### src/rtl/sp_ram_param_pkg.sv
// Shared types and helpers for the parameterised single-port RAM.
// Holds the controller state encoding and the byte-lane count helper.
package sp_ram_param_pkg;

  typedef enum logic {
    INIT = 1'b0,
    RUN  = 1'b1
  } state_e;

  function automatic int lane_count(input int data_w);
    return data_w / 8;
  endfunction

endpackage

### src/rtl/sp_ram_core.sv
// Plain storage array: byte-enable write and registered read, no reset.
// Contents are only ever zeroed by the controller's clear sweep.
module sp_ram_core
  import sp_ram_param_pkg::*;
#(
  parameter int DATA_W = 8,
  parameter int ADDR_W = 3
) (
  input  logic                          clk,
  input  logic                          we,
  input  logic                          re,
  input  logic [ADDR_W-1:0]             addr,
  input  logic [lane_count(DATA_W)-1:0] be,
  input  logic [DATA_W-1:0]             wdata,
  output logic [DATA_W-1:0]             rdata
);

  localparam int LANES = lane_count(DATA_W);
  localparam int DEPTH = 2 ** ADDR_W;

  logic [DATA_W-1:0] mem_r [DEPTH];

  // Storage write per lane and registered read; rdata holds when not reading.
  always_ff @(posedge clk) begin
    for (int i = 0; i < LANES; i++) begin
      if (we && be[i]) begin
        mem_r[addr][i*8 +: 8] <= wdata[i*8 +: 8];
      end
    end
    if (re) begin
      rdata <= mem_r[addr];
    end
  end

endmodule

### src/rtl/sp_ram_param.sv
// Single-port RAM controller: clear sweep after reset or clr, request
// acceptance, and a one- or two-stage read response pipeline.
module sp_ram_param
  import sp_ram_param_pkg::*;
#(
  parameter int DATA_W  = 8,
  parameter int ADDR_W  = 3,
  parameter int OUT_REG = 0
) (
  input  logic                          clk,
  input  logic                          rst_n,
  input  logic                          clr,
  input  logic                          req_valid,
  output logic                          req_ready,
  input  logic                          req_we,
  input  logic [ADDR_W-1:0]             req_addr,
  input  logic [lane_count(DATA_W)-1:0] req_be,
  input  logic [DATA_W-1:0]             req_wdata,
  output logic                          rsp_valid,
  output logic [DATA_W-1:0]             rsp_rdata,
  output logic                          init_busy
);

  localparam int LANES = lane_count(DATA_W);
  localparam int DEPTH = 2 ** ADDR_W;

  state_e             state_r, state_s;
  logic [ADDR_W-1:0]  clr_cnt_r;
  logic               accept_s, clr_run_s, rd_v1_r;
  logic               core_we_s, core_re_s;
  logic [ADDR_W-1:0]  core_addr_s;
  logic [LANES-1:0]   core_be_s;
  logic [DATA_W-1:0]  core_wdata_s, core_rdata_s;

  assign req_ready = (state_r == RUN);
  assign init_busy = (state_r == INIT);
  assign clr_run_s = clr && (state_r == RUN);
  assign accept_s  = req_valid && req_ready && !clr;

  // Next-state: the sweep ends after the last address; clr only matters in RUN.
  always_comb begin
    state_s = state_r;
    case (state_r)
      INIT: begin
        if (clr_cnt_r == ADDR_W'(DEPTH - 1)) state_s = RUN;
        else                                 state_s = INIT;
      end
      RUN: begin
        if (clr) state_s = INIT;
        else     state_s = RUN;
      end
      default: state_s = INIT;
    endcase
  end

  // Storage port mux: the sweep owns the array while INIT is active.
  always_comb begin
    core_we_s    = 1'b0;
    core_re_s    = 1'b0;
    core_addr_s  = req_addr;
    core_be_s    = req_be;
    core_wdata_s = req_wdata;
    if (state_r == INIT) begin
      core_we_s    = 1'b1;
      core_addr_s  = clr_cnt_r;
      core_be_s    = {LANES{1'b1}};
      core_wdata_s = {DATA_W{1'b0}};
    end else begin
      core_we_s = accept_s && req_we;
      core_re_s = accept_s && !req_we;
    end
  end

  // State, clear counter and first read-valid stage.
  always_ff @(posedge clk or negedge rst_n) begin
    if (!rst_n) begin
      state_r   <= INIT;
      clr_cnt_r <= {ADDR_W{1'b0}};
      rd_v1_r   <= 1'b0;
    end else begin
      state_r <= state_s;
      rd_v1_r <= core_re_s;
      if (state_r == INIT) begin
        clr_cnt_r <= clr_cnt_r + ADDR_W'(1);
      end else if (clr_run_s) begin
        clr_cnt_r <= {ADDR_W{1'b0}};
      end else begin
        clr_cnt_r <= clr_cnt_r;
      end
    end
  end

  sp_ram_core #(
    .DATA_W (DATA_W),
    .ADDR_W (ADDR_W)
  ) u_core (
    .clk   (clk),
    .we    (core_we_s),
    .re    (core_re_s),
    .addr  (core_addr_s),
    .be    (core_be_s),
    .wdata (core_wdata_s),
    .rdata (core_rdata_s)
  );

  generate
    if (OUT_REG == 0) begin : g_lat1
      logic [DATA_W-1:0] hold_r;

      // Remember the last delivered word so rsp_rdata is stable between responses.
      always_ff @(posedge clk or negedge rst_n) begin
        if (!rst_n) begin
          hold_r <= {DATA_W{1'b0}};
        end else if (rd_v1_r) begin
          hold_r <= core_rdata_s;
        end else begin
          hold_r <= hold_r;
        end
      end

      assign rsp_valid = rd_v1_r;
      assign rsp_rdata = rd_v1_r ? core_rdata_s : hold_r;
    end else begin : g_lat2
      logic              rsp_valid_r;
      logic [DATA_W-1:0] rsp_rdata_r;

      // Output stage; a clr in RUN squashes the read still in flight.
      always_ff @(posedge clk or negedge rst_n) begin
        if (!rst_n) begin
          rsp_valid_r <= 1'b0;
          rsp_rdata_r <= {DATA_W{1'b0}};
        end else begin
          rsp_valid_r <= rd_v1_r && !clr_run_s;
          if (rd_v1_r && !clr_run_s) begin
            rsp_rdata_r <= core_rdata_s;
          end else begin
            rsp_rdata_r <= rsp_rdata_r;
          end
        end
      end

      assign rsp_valid = rsp_valid_r;
      assign rsp_rdata = rsp_rdata_r;
    end
  endgenerate

endmodule

### config.mk
export PLATFORM = ihp-sg13g2
export DESIGN_NAME = sp_ram_param
export DESIGN_NICKNAME = d
export VERILOG_FILES = /design/src/rtl/sp_ram_param_pkg.sv /design/src/rtl/sp_ram_core.sv /design/src/rtl/sp_ram_param.sv
export SDC_FILE = /design/constraint.sdc
export NUM_CORES = 1
export LEC_CHECK = 0
export BUFFER_PORTS_ARGS = -buffer_cell sg13g2_buf_4
export CAP_MARGIN = 10
export CORE_MARGIN = 22
export CORE_UTILIZATION = 40
export DETAILED_ROUTE_END_ITERATION = 16
export GPL_TIMING_DRIVEN = 0
export SYNTH_ARGS = -nofsm -noshare
export SYNTH_HDL_FRONTEND = slang
export SYNTH_HIERARCHICAL = 1
export SYNTH_SLANG_ARGS = --single-unit
### constraint.sdc
create_clock -name clk -period 1.45 [get_ports clk]
set_clock_uncertainty 0.05 [all_clocks]
set_input_delay 0.145 -clock clk [delete_from_list [all_inputs] [get_ports clk]]
set_output_delay 0.145 -clock clk [all_outputs]
set_load 0.02 [all_outputs]
# Yosys cells after proc, flatten, opt, wreduce, memory -nomap -nowiden

Memories as Yosys holds them, arrays and structs flattened. A register that Yosys moved wholly into a read port is not among the register bits.
Index checks and enable logic that the tools add are counted.

Word-level logic and storage cells: 30
Register bits: 13
Input port bits: 17
Memories: 1
Memory bits (writable): 64

Reductions and logical operators: 8
Bitwise operators: 1
Multiplexer cells: 13
Equal/unequal tests: 2
$add $sub $neg: 1

Memory list:

| name         | words | bits a word | read ports | clocked after Yosys merged registers in | write ports | line              | RTL |
|---|---|---|---|---|---|---|---|
| u_core.mem_r | 8     | 8           | 1          | 1                                       | 1           | sp_ram_core.sv:21 | `logic [DATA_W-1:0] mem_r [DEPTH];` |

Operators with widths:

| cell                                          | count |
|---|---|
| two-way mux 8 bit                             | 2 |
| two-way mux 3 bit                             | 3 |
| two-way mux 1 bit                             | 7 |
| logical AND 1 bit                             | 6 |
| adder 3 x 1 -> 3 bit, second input constant   | 1 |
| == test 3 bit, second input constant          | 1 |
| logical NOT 1 bit                             | 2 |
| != test 2 x 1 -> 1 bit, second input constant | 1 |
| one-hot mux 1 bit (2 select lines)            | 1 |
| inverter 1 bit                                | 1 |

# Depth between registers and ports, before layout

Gate-level depths: netlist (run 1).

Depth after elaboration: 7
Gate-level depth with buffers: 10
Gate-level depth less buffers: 6

# Modules after synthesis

Netlist (run 1), hierarchy kept.

By module, submodules not included:

| module       | instances | sequential area each (um^2) | cells an instance | area an instance (um^2) |
|---|---|---|---|---|
| sp_ram_core  | 1         | 3527.2                      | 272               | 6095.9 |
| sp_ram_param | 1         | 636.9                       | 55                | 1155.8 |

# Worst setup path after synthesis (run 1)

Ideal clock, no wire load.

Path kind: register to register
From: register state_r (netlist: req_ready)
To: memory u_core.mem_r[0][0]
Setup slack: -61 ps
Required time: 1278 ps
Path buffers: 2
Clock period less this slack: 1511 ps
Library setup time: 122 ps
Cell stages (with the launch flop): 8
Arrival: 1339 ps
Cells stage by stage: dfrbpq_1 -> buf_16 -> nor2b_1 -> a21o_1 -> buf_8 -> nand3b_1 -> nor3_2 -> mux2_1

Elaborated cells on any way between the ends: 10
Those cells by class: mux (6); reduce/logical (4)

RTL lines:

| item                   | line               | RTL |
|---|---|---|
| from (decl)            | sp_ram_param.sv:27 | `state_e state_r, state_s;` |
| from (signal assigned) | sp_ram_param.sv:81 | `state_r <= state_s;` |
| two-way mux 3 bit      | sp_ram_param.sv:63 | `if (state_r == INIT) begin` |
| net core_addr_s[0]     | sp_ram_param.sv:31 | `logic [ADDR_W-1:0] core_addr_s;` |
| to (decl)              | sp_ram_core.sv:21  |  |

The timed path passes the listed nets, and every way through them passes these cells.

# Worst setup path in the final report (run 1)

From: register state_r (netlist: req_ready)
To: memory u_core.mem_r[0][4]

The elaborated chain is that of the path after synthesis.

==> results of run 1 <==
==> routing by layer <==
| layer | share of wire (%) | global-route usage [%] | wire length [um] |
|---|---|---|---|
| Metal3 | 48 | 10.99 | 7019 |
| Metal5 | 0.22 | 0 | 32 |
| Metal2 | 45 | 14.34 | 6680 |
| Metal4 | 6.5 | 0.7251 | 956 |
==> cell families (layout without fill, tap and decap cells) <==
family,after synthesis,in the layout,synth area share [%]
multiplexers,87,87,22.32
AND/OR/NAND/NOR,74,74,9.358
other,1,72,0.1001
flip-flops,85,85,57.42
AO/OA/AOI/OAI,48,48,6.824
buffers and inverters,32,139,3.978
==> power groups by stage <==
stage,Clock (mW),Sequential (mW),Combinational [mW]
3_3_place_gp,0,4.85,3.31
2_1_floorplan,0,4.77,2.45
5_1_grt,1.61,4.90,5.07
6_report,1.49,4.83,4.80
3_5_place_dp,0,4.87,3.48
4_1_cts,1.52,4.83,4.27
==> what timing repair did <==
action,CTS,global route
resized for setup,48,24
hold buffers,3,0
pin swaps,14,11
setup buffers,23,11
setup endpoints to repair,72,49
hold endpoints to repair,2,0
==> critical path, cell delays in order (launching register included) <==
cell and delay [ps]:
dfrbpq_2 220, buf_16 90, nor2b_2 30, a21o_1 130, buf_8 90, nand3b_1 110, buf_4 110, buf_8 80
nor3_2 140, buf_8 140, mux2_1 160
==> area by class of cell <==
cell class	count	area share, %
inverters	16	1.063
plain buffers	15	2.315
multi-input cells	209	29.65
clock inverters	11	0.6263
repair buffers	80	13.21
flip-flops and latches	85	43.58
clock buffers	17	4.099
tie cells	72	5.466
==> registers in the layout, summed over array words and instances, names as in the netlist <==
| signal | count |
|---|---|
| u_core/mem_r | 64 |
| rsp_valid | 1 |
| g_lat1.hold_r | 8 |
| req_ready | 1 |
| clr_cnt_r | 3 |
| u_core/rdata | 8 |
==> path summary, 6_finish.rpt <==
path	to	cells past startpoint	start	slack (ps)
worst max-delay path	u_core/mem_r[0][4]	10	req_ready	-9
worst min-delay path	u_core/mem_r[2][5]	4	req_wdata[5]	90
worst max register to register	u_core/mem_r[0][4]	10	req_ready	-9
worst min register to register	clr_cnt_r[2]	1	clr_cnt_r[2]	250
max in group asynchronous	g_lat1.hold_r[1]	2	rst_n	1100
min in group asynchronous	rsp_valid	2	rst_n	120
==> through the flow <==
stage / area (sq um) / setup TNS [ps] / power (mW) / util, % / cells
after CTS: 9284 / 0 / 10.62 / 52.21 / 495
after global placement: 8165 / -10750 / 8.160 / 45.92 / 425
after detailed placement: 8288 / -40920 / 8.352 / 46.61 / 442
final: 9560 / -54.84 / 11.12 / 53.77 / 505
after floorplan: 7773 / 0 / 7.220 / - / 398
after global routing: 9560 / -1022 / 11.57 / 53.77 / 505
==> placed cells by master, fill, tap and decap left out, types with 2 or more instances in the layout <==
master,count
a21oi_1,8
a21oi_2,3
a221oi_1,5
nand2_1,13
buf_1,22
nand2b_1,8
buf_16,4
o21ai_1,17
inv_1,25
nor3_2,3
buf_2,10
or2_1,4
and2_1,13
mux2_1,84
nand3_1,7
mux4_1,2
a22oi_1,12
nor2b_2,2
dlygate4sd3_1,3
tiehi,72
a21o_1,3
nor2b_1,6
nor2_1,5
nor2_2,6
nand3b_1,3
buf_4,36
buf_8,37
nand4_1,2
dfrbpq_1,84
==> results_dict.tcl, run 1 <==
set metrics [dict create \
    status "finished, violations left" \
    failed_checks "max-fanout violations, negative setup slack" \
    fmax_ghz 0.6852 \
    regArea_sq_mm 0.004166 \
    grt_max_degree 17 \
    drv_slew 0 \
    p_switching_mw 2.975 \
    dp_hpwl_um 9900 \
    area_delta_synth_final_pct 31.82 \
    fin_nets 513 \
    dp_slack_ps -775.5 \
    diodes 0 \
    numCtsBuffers 17 \
    cts.clk_slew.worst_paths_ps 40 \
    start_util_pct 40.79 \
    grt_pass1_vias 3157 \
    synth_top_cell_by_area "dfrbpq_1" \
    gr-total-overflow 0 \
    coreArea_sq_mm 0.01778 \
    synthDominantCellAreaShare_pct 57.42 \
    rsz0062_at_grt "yes" \
    setup_viol 12 \
    antenna_found_initial 0 \
    worstPathArrival_ps 1630 \
    synth_seq_area_share_pct 57.42 \
    multi_input_area_sq_mm 0.002834 \
    vias 3000 \
    synth_cell_types 29 \
    p_clk_share_pct 13.4 \
    final_antenna_net_count 0 \
    cp-end-kind "flop" \
    fin_ws_ps -9.344 \
    drt-initial-drc-count 179 \
    dr.pass1.iters 4 \
    grt_pass1_wl_um 22220 \
    boundaryPins 28 \
    finalCritPeriodShare_pct 100.6 \
    ys.flop_type "dfrbpq_1" \
    drt-total-wl_um 14690 \
    cp_data_required_time_ps 1620 \
    row_count 35 \
    die_h_um 178.7 \
    drv_cap 0 \
    hold_path_class "input pin to flop" \
    yosys-top-cells-count "dfrbpq_1, mux2_1, o21ai_1, inv_1" \
    switching_share_pct 26.75 \
    syn_inst 327 \
    hold_slack_ps 94.14 \
    drc 0 \
    ctsRootBufferMaster "buf_4" \
    drv_fanout 1 \
    ys_warn_count 4 \
    clock_path_buffers 2 \
    dieArea_sq_mm 0.03192 \
    period_needed_ps 1459 \
    syn_avg_cell_area_sq_um 22.18 \
    cts_num_sinks 85 \
    cts_max_level 4 \
    insertion_delay_ps 340 \
    start_kind "flop" \
    via_per_inst 5.941 \
    p_int_mw 8.144 \
    max_slew_margin_pct 89.78 \
    gp_congestion 0.4910 \
    leakage_nw 585.1 \
    synthTopCellsByArea "dfrbpq_1, mux2_1, o21ai_1, a22oi_1, and2_1" \
    vdd_ir_drop_max_mv 32.80 \
    tightest_slew_ps 256.2 \
    synth_seq_cells 85 \
    die_w_um 178.7 \
    grt_use_total_pct 6.401 \
    crit_fanout 8 \
    netlist_area_sq_mm 0.007252 \
    wl_per_cell_um 29.09 \
    tap_cells 0 \
    cts_tree "done" \
    critical_path_class "flop to flop" \
    pwr-share-comb_pct 43.1 \
    power_density_mw_per_mm2 1163 \
    fillers 944 \
    drive_gt1_share_pct 20.99 \
    seq_power_share_pct 43.4 \
    hold_violations 0 \
    portBuffers 27 \
]
Note: power is estimated with default switching activity, not from simulation.
==> inputs of run 2 (changes only) <==
Settings changed: GPL_ROUTABILITY_DRIVEN from default to 0, REMOVE_ABC_BUFFERS from default to 1.
==> run 2 against run 1 <==
  * The flow finishes with violations (max-fanout violations)
  * Core utilization decreased by 0.26 points
  * Count of clock-buffer cells in the layout unchanged
  * Sequential share of layout area increased by 0.21 points
  * Combinational power decreased by 4.8%
  * Non-clock buffer count increased by 4
  * Hold slack got worse by 0.59 ps
  * Die area unchanged
  * Total power decreased by 2.1%
  * Final cell count increased by 0.79%
  * Register-to-register slack improved by 30 ps
  * Critical path type unchanged
  * Highest routed layer unchanged
==> results_dict.tcl, run 2 (synthesis results as in run 1) <==
set metrics [dict create \
    setup_viol 0 \
    final_antenna_net_count 0 \
    final_cell_mix "mux2_1, dfrbpq_1, tiehi" \
    hold_violations 0 \
    coreArea_sq_mm 0.01778 \
    p_switching_mw 2.885 \
    vdd_ir_drop_max_mv 10.37 \
    p_clk_share_pct 13.7 \
    grt_use_total_pct 6.310 \
    tap_cells 0 \
    fmax_ghz 0.7011 \
    finalCritPeriodShare_pct 98.37 \
    area_delta_synth_final_pct 31.20 \
    hold_slack_ps 93.55 \
    grt_busiest_layer "Metal2" \
    p_int_mw 8.004 \
    dpl-instance-area_sq_mm 0.008167 \
    power_density_mw_per_mm2 1144 \
    tightest_slew_ps 363.4 \
    finalSetupTns_ps 0 \
    worstPathArrival_ps 1590 \
    reg.largest.list "u_core/mem_r: 64 flops, g_lat1.hold_r: 8 flops, u_core/rdata: 8 flops" \
    drt-initial-drc-count 137 \
    insertion_delay_ps 340 \
    critical_path_class "flop to flop" \
    grt.metal2_usage_pct 16.01 \
    cts_max_level 4 \
    row_count 35 \
    top_register "u_core/mem_r" \
    drv_slew 0 \
    grt_pass1_vias 3027 \
    leakage_nw 587.0 \
    switching_share_pct 26.49 \
    grt_max_degree 17 \
    grt_pass1_wl_um 21570 \
    final_util_pct 53.51 \
    drive_gt1_share_pct 19.84 \
    wl_per_cell_um 28.77 \
    gr-total-overflow 0 \
    holdPathStages 4 \
    portBuffers 27 \
    die_h_um 178.7 \
    drv_fanout 1 \
    grt_use_metal4_pct 0.2030 \
    status "finished, violations left" \
    grt_util_metal3_pct 9.802 \
    via_per_inst 5.921 \
    largest_register_ffs 64 \
    dieArea_sq_mm 0.03192 \
    cp_data_required_time_ps 1620 \
    max_slew_margin_pct 85.51 \
    cts.clk_slew.worst_paths_ps 40 \
    hold_path_class "input pin to flop" \
    cts_num_sinks 85 \
    boundaryPins 28 \
    clock_path_buffers 2 \
    cp-end-kind "flop" \
    drc 0 \
    dp_hpwl_um 9413 \
    worstRegToRegCells 9 \
    numCtsBuffers 17 \
    fin_nets 517 \
    period_needed_ps 1426 \
    vias 3014 \
    crit_fanout 6 \
    fin_total_pwr_mw 10.89 \
    drv_cap 0 \
    diodes 0 \
    drt-total-wl_um 14650 \
    die_w_um 178.7 \
    dr.pass1.iters 4 \
    final_area_sq_mm 0.009515 \
    start_util_pct 40.79 \
    antenna_found_initial 0 \
    ctsRootBufferMaster "buf_4" \
    start_kind "flop" \
    pwr-share-comb_pct 42.0 \
    cts_tree "done" \
    seq_power_share_pct 44.4 \
    rsz0062_at_grt "yes" \
    failed_checks "max-fanout violations" \
]
run 2: cell count changes in the layout (fill, tap and decap cells not counted), moves of 2 or more:
cell     delta
buf_1      +10
buf_4       -3
a21oi_1     +2
a21oi_2     -2
run 2: worst max-delay path, cell delays in order, from the launching register on:
cell      delay (ps)
dfrbpq_2         240
buf_16           100
nor2b_2           30
a21o_2           150
buf_8             80
nand3b_1         110
buf_2            110
nor2_2           130
buf_8            130
mux2_1           160
run 2: final timing paths:
kind	from	to	slack, ps
setup / recovery	req_ready	u_core/mem_r[6][7]	20
min in group asynchronous	rst_n	req_ready	140
hold / removal	req_wdata[5]	u_core/mem_r[2][5]	90
hold reg to reg	u_core/rdata[1]	u_core/rdata[1]	250
max in group asynchronous	rst_n	g_lat1.hold_r[2]	1090
setup reg to reg	req_ready	u_core/mem_r[6][7]	20
run 2: cell type report:
| class | instances | area [sq um] |
|---|---|---|
| Timing Repair Buffer | 99 | 1435 |
| Tie cell | 72 | 522.5 |
| Inverter | 16 | 105.2 |
| Multi-Input combinational cell | 209 | 2834 |
| Fill cell | 954 | 8266 |
| Clock buffer | 17 | 391.9 |
| Sequential cell | 85 | 4166 |
| Clock inverter | 11 | 59.88 |
run 2: power by group through the flow:
stage	Clock (mW)	Sequential [mW]	Combinational [mW]
floorplan	0	4.79	2.28
global placement	0	4.90	3.12
detailed placement	0	4.85	3.30
CTS	1.50	4.82	4.12
global route	1.60	4.90	4.87
finish	1.49	4.83	4.57
run 2: repair_timing:
action | CTS | global route
gates resized for setup | 45 | 25
pin swaps | 9 | 15
hold endpoints to repair | 3 | 0
setup endpoints to repair | 74 | 78
hold buffers | 3 | 0
setup buffers | 33 | 17
run 2: stage by stage:
| stage | worst slack, ps | std cells |
|---|---|---|
| 6_report | 23.60 | 509 |
| 5_1_grt | -65.84 | 509 |
| 4_1_cts | -10.41 | 496 |
| 3_5_place_dp | -1211 | 436 |
| 3_3_place_gp | -1667 | 409 |
| 2_1_floorplan | -717.8 | 382 |
run 2: routing by layer:
layer	wire length, um	up-vias
Metal5	24	-
Metal3	6285	87
Metal1	-	1508
Metal2	7712	1412
Metal4	623	7
==> inputs of run 3 (changes only) <==
Settings changed: MAX_ROUTING_LAYER from default to Metal4.
==> run 3 against run 2 <==
  * The run still ends with max-fanout violations unresolved
  * Register-to-register slack about the same
  * Clock power about the same
  * Global-route usage increased by 2.5 points
  * Setup slack improved by 2.1 ps
  * Via count decreased by 0.83%
  * Total power about the same
  * Critical endpoint unchanged
  * Highest routed layer is now Metal4
==> results_dict.tcl, run 3 (synthesis results as in run 1) <==
set metrics [dict create \
    failed_checks "max-fanout violations" \
    top_register "u_core/mem_r" \
    drive_gt1_share_pct 19.84 \
    vdd_ir_drop_max_mv 10.42 \
    drt-total-wl_um 14670 \
    fin_ws_ps 25.72 \
    grt_pass1_wl_um 21690 \
    cp-end-kind "flop" \
    fin_nets 517 \
    coreArea_sq_mm 0.01778 \
    numCtsBuffers 17 \
    cts_num_sinks 85 \
    start_util_pct 40.79 \
    status "finished, violations left" \
    start_kind "flop" \
    critPathMaxStageDelay_ps 240 \
    drt-initial-drc-count 128 \
    portBuffers 27 \
    gr-total-overflow 0 \
    final_antenna_net_count 0 \
    critPathTopFamily "buffers and inverters" \
    cp_data_required_time_ps 1620 \
    ctsRootBufferMaster "buf_4" \
    max_slew_margin_pct 84.94 \
    reg.largest.list "u_core/mem_r: 64 flops, g_lat1.hold_r: 8 flops, u_core/rdata: 8 flops" \
    cts_max_level 4 \
    clock_path_buffers 2 \
    seq_power_share_pct 44.4 \
    hold_start "req_wdata[5]" \
    path_buf_inv 4 \
    min_to "u_core/mem_r[2][5]" \
    path_cells "buf_16 -> nor2b_2 -> a21o_2 -> buf_8 -> nand3b_1 -> buf_2 -> nor2_2 -> buf_8 -> mux2_1" \
    grt_max_degree 17 \
    antenna_found_initial 0 \
    area_delta_synth_final_pct 31.20 \
    finalSetupTns_ps 0 \
    period_needed_ps 1424 \
    worstPathArrival_ps 1590 \
    cts.clk_slew.worst_paths_ps 40 \
    crit_path_frequent_cell "buf_8" \
    hold_violations 0 \
    grt_pass1_vias 3046 \
    cts_tree "done" \
    dieArea_sq_mm 0.03192 \
    boundaryPins 28 \
    p_int_mw 8.004 \
    holdPathStages 4 \
    via_per_inst 5.872 \
    drc 0 \
    vias 2989 \
    tightest_slew_ps 377.5 \
    r2r-end "u_core/mem_r[6][7]" \
    row_count 35 \
    tap_cells 0 \
    die_h_um 178.7 \
    crit_fanout 7 \
    finalCritPeriodShare_pct 98.23 \
    rrSetupSlack_ps 30 \
    final_cell_mix "mux2_1, dfrbpq_1, tiehi" \
    switching_share_pct 26.54 \
    slowest_stage "dfrbpq_2" \
    insertion_delay_ps 340 \
    dr.pass1.iters 5 \
    rsz0062_at_grt "yes" \
    drv_slew 0 \
    dp_hpwl_um 9413 \
    worstRegToRegCells 9 \
    critical_path_class "flop to flop" \
    drv_cap 0 \
    diodes 0 \
    die_w_um 178.7 \
    largest_register_ffs 64 \
    dp_slack_ps -1211 \
    p_clk_share_pct 13.7 \
    grt_use_total_pct 8.788 \
    wl_per_cell_um 28.83 \
    hold_path_class "input pin to flop" \
    drv_fanout 1 \
    power_density_mw_per_mm2 1145 \
    setup_viol 0 \
    p_switching_mw 2.892 \
    pwr-share-comb_pct 42.0 \
    final_util_pct 53.51 \
    r2r-start "req_ready" \
    fmax_ghz 0.7021 \
    fillers 954 \
    leakage_nw 587.0 \
]
-- run 3: cell counts in the layout (fill, tap and decap cells not counted) --
No cell type changed its count.
-- run 3: routing by layer --
| metal | track usage (%) | part of all wire, % | vias to the layer above | routed length, um |
|---|---|---|---|---|
| Metal4 | 0.2030 | 4.4 | 0 | 643 |
| Metal5 | - | 0 | - | 0 |
| Metal3 | 9.890 | 43 | 94 | 6293 |
| Metal2 | 15.92 | 53 | 1383 | 7735 |
| Metal1 | - | - | 1512 | - |
-- run 3: worst max path at each step --
stage | startpoint | endpoint | slack, ps | cells past startpoint
CTS | req_ready | u_core/mem_r[0][6] | -10 | 10
global placement | req_ready | u_core/mem_r[5][3] | -1670 | 4
global route | req_ready | u_core/mem_r[6][7] | -60 | 9
finish | req_ready | u_core/mem_r[6][7] | 30 | 9
floorplan | req_ready | u_core/mem_r[1][0] | -720 | 4
detailed placement | req_ready | u_core/mem_r[2][6] | -1210 | 11
-- run 3: repair_timing --
| item | in CTS | in global routing |
|---|---|---|
| setup endpoints to repair | 74 | 78 |
| pin swaps | 9 | 15 |
| resized for setup | 45 | 25 |
| endpoints found under the hold margin | 3 | 0 |
| hold buffers | 3 | 0 |
| setup buffers | 33 | 17 |
-- run 3: cell type report --
cell class                 instances  area (sq um)  share of cell area, %
sequential                        85          4166                  43.78
multi-input combinational        209          2834                  29.79
timing repair buffer              99          1435                  15.08
tie                               72         522.5                  5.492
clock buffer                      17         391.9                  4.119
inverter                          16         105.2                  1.106
clock inverter                    11         59.88                 0.6293
-- run 3: power by group through the flow --
stage / combinational (mW) / clock [mW] / sequential (mW)
after floorplan: 2.28 / 0 / 4.79
after global placement: 3.12 / 0 / 4.90
after detailed placement: 3.30 / 0 / 4.85
after CTS: 4.12 / 1.50 / 4.82
after global routing: 4.87 / 1.60 / 4.90
final: 4.57 / 1.49 / 4.83
-- run 3: worst register-to-register path, stage by stage, from the launching register on --
cell	delay [ps]
dfrbpq_2	240
buf_16	100
nor2b_2	30
a21o_2	150
buf_8	80
nand3b_1	110
buf_2	110
nor2_2	130
buf_8	130
mux2_1	170
-- run 3: stage by stage --
step           area, sq um  hold WS (ps)  total power [mW]  cells
2_1_floorplan         7579         192.0             7.074    382
3_3_place_gp          7971         239.0             8.022    409
3_5_place_dp          8167         242.2             8.152    436
4_1_cts               9253         40.08             10.45    496
5_1_grt               9515         105.0             11.37    509
6_report              9515         103.3             10.90    509
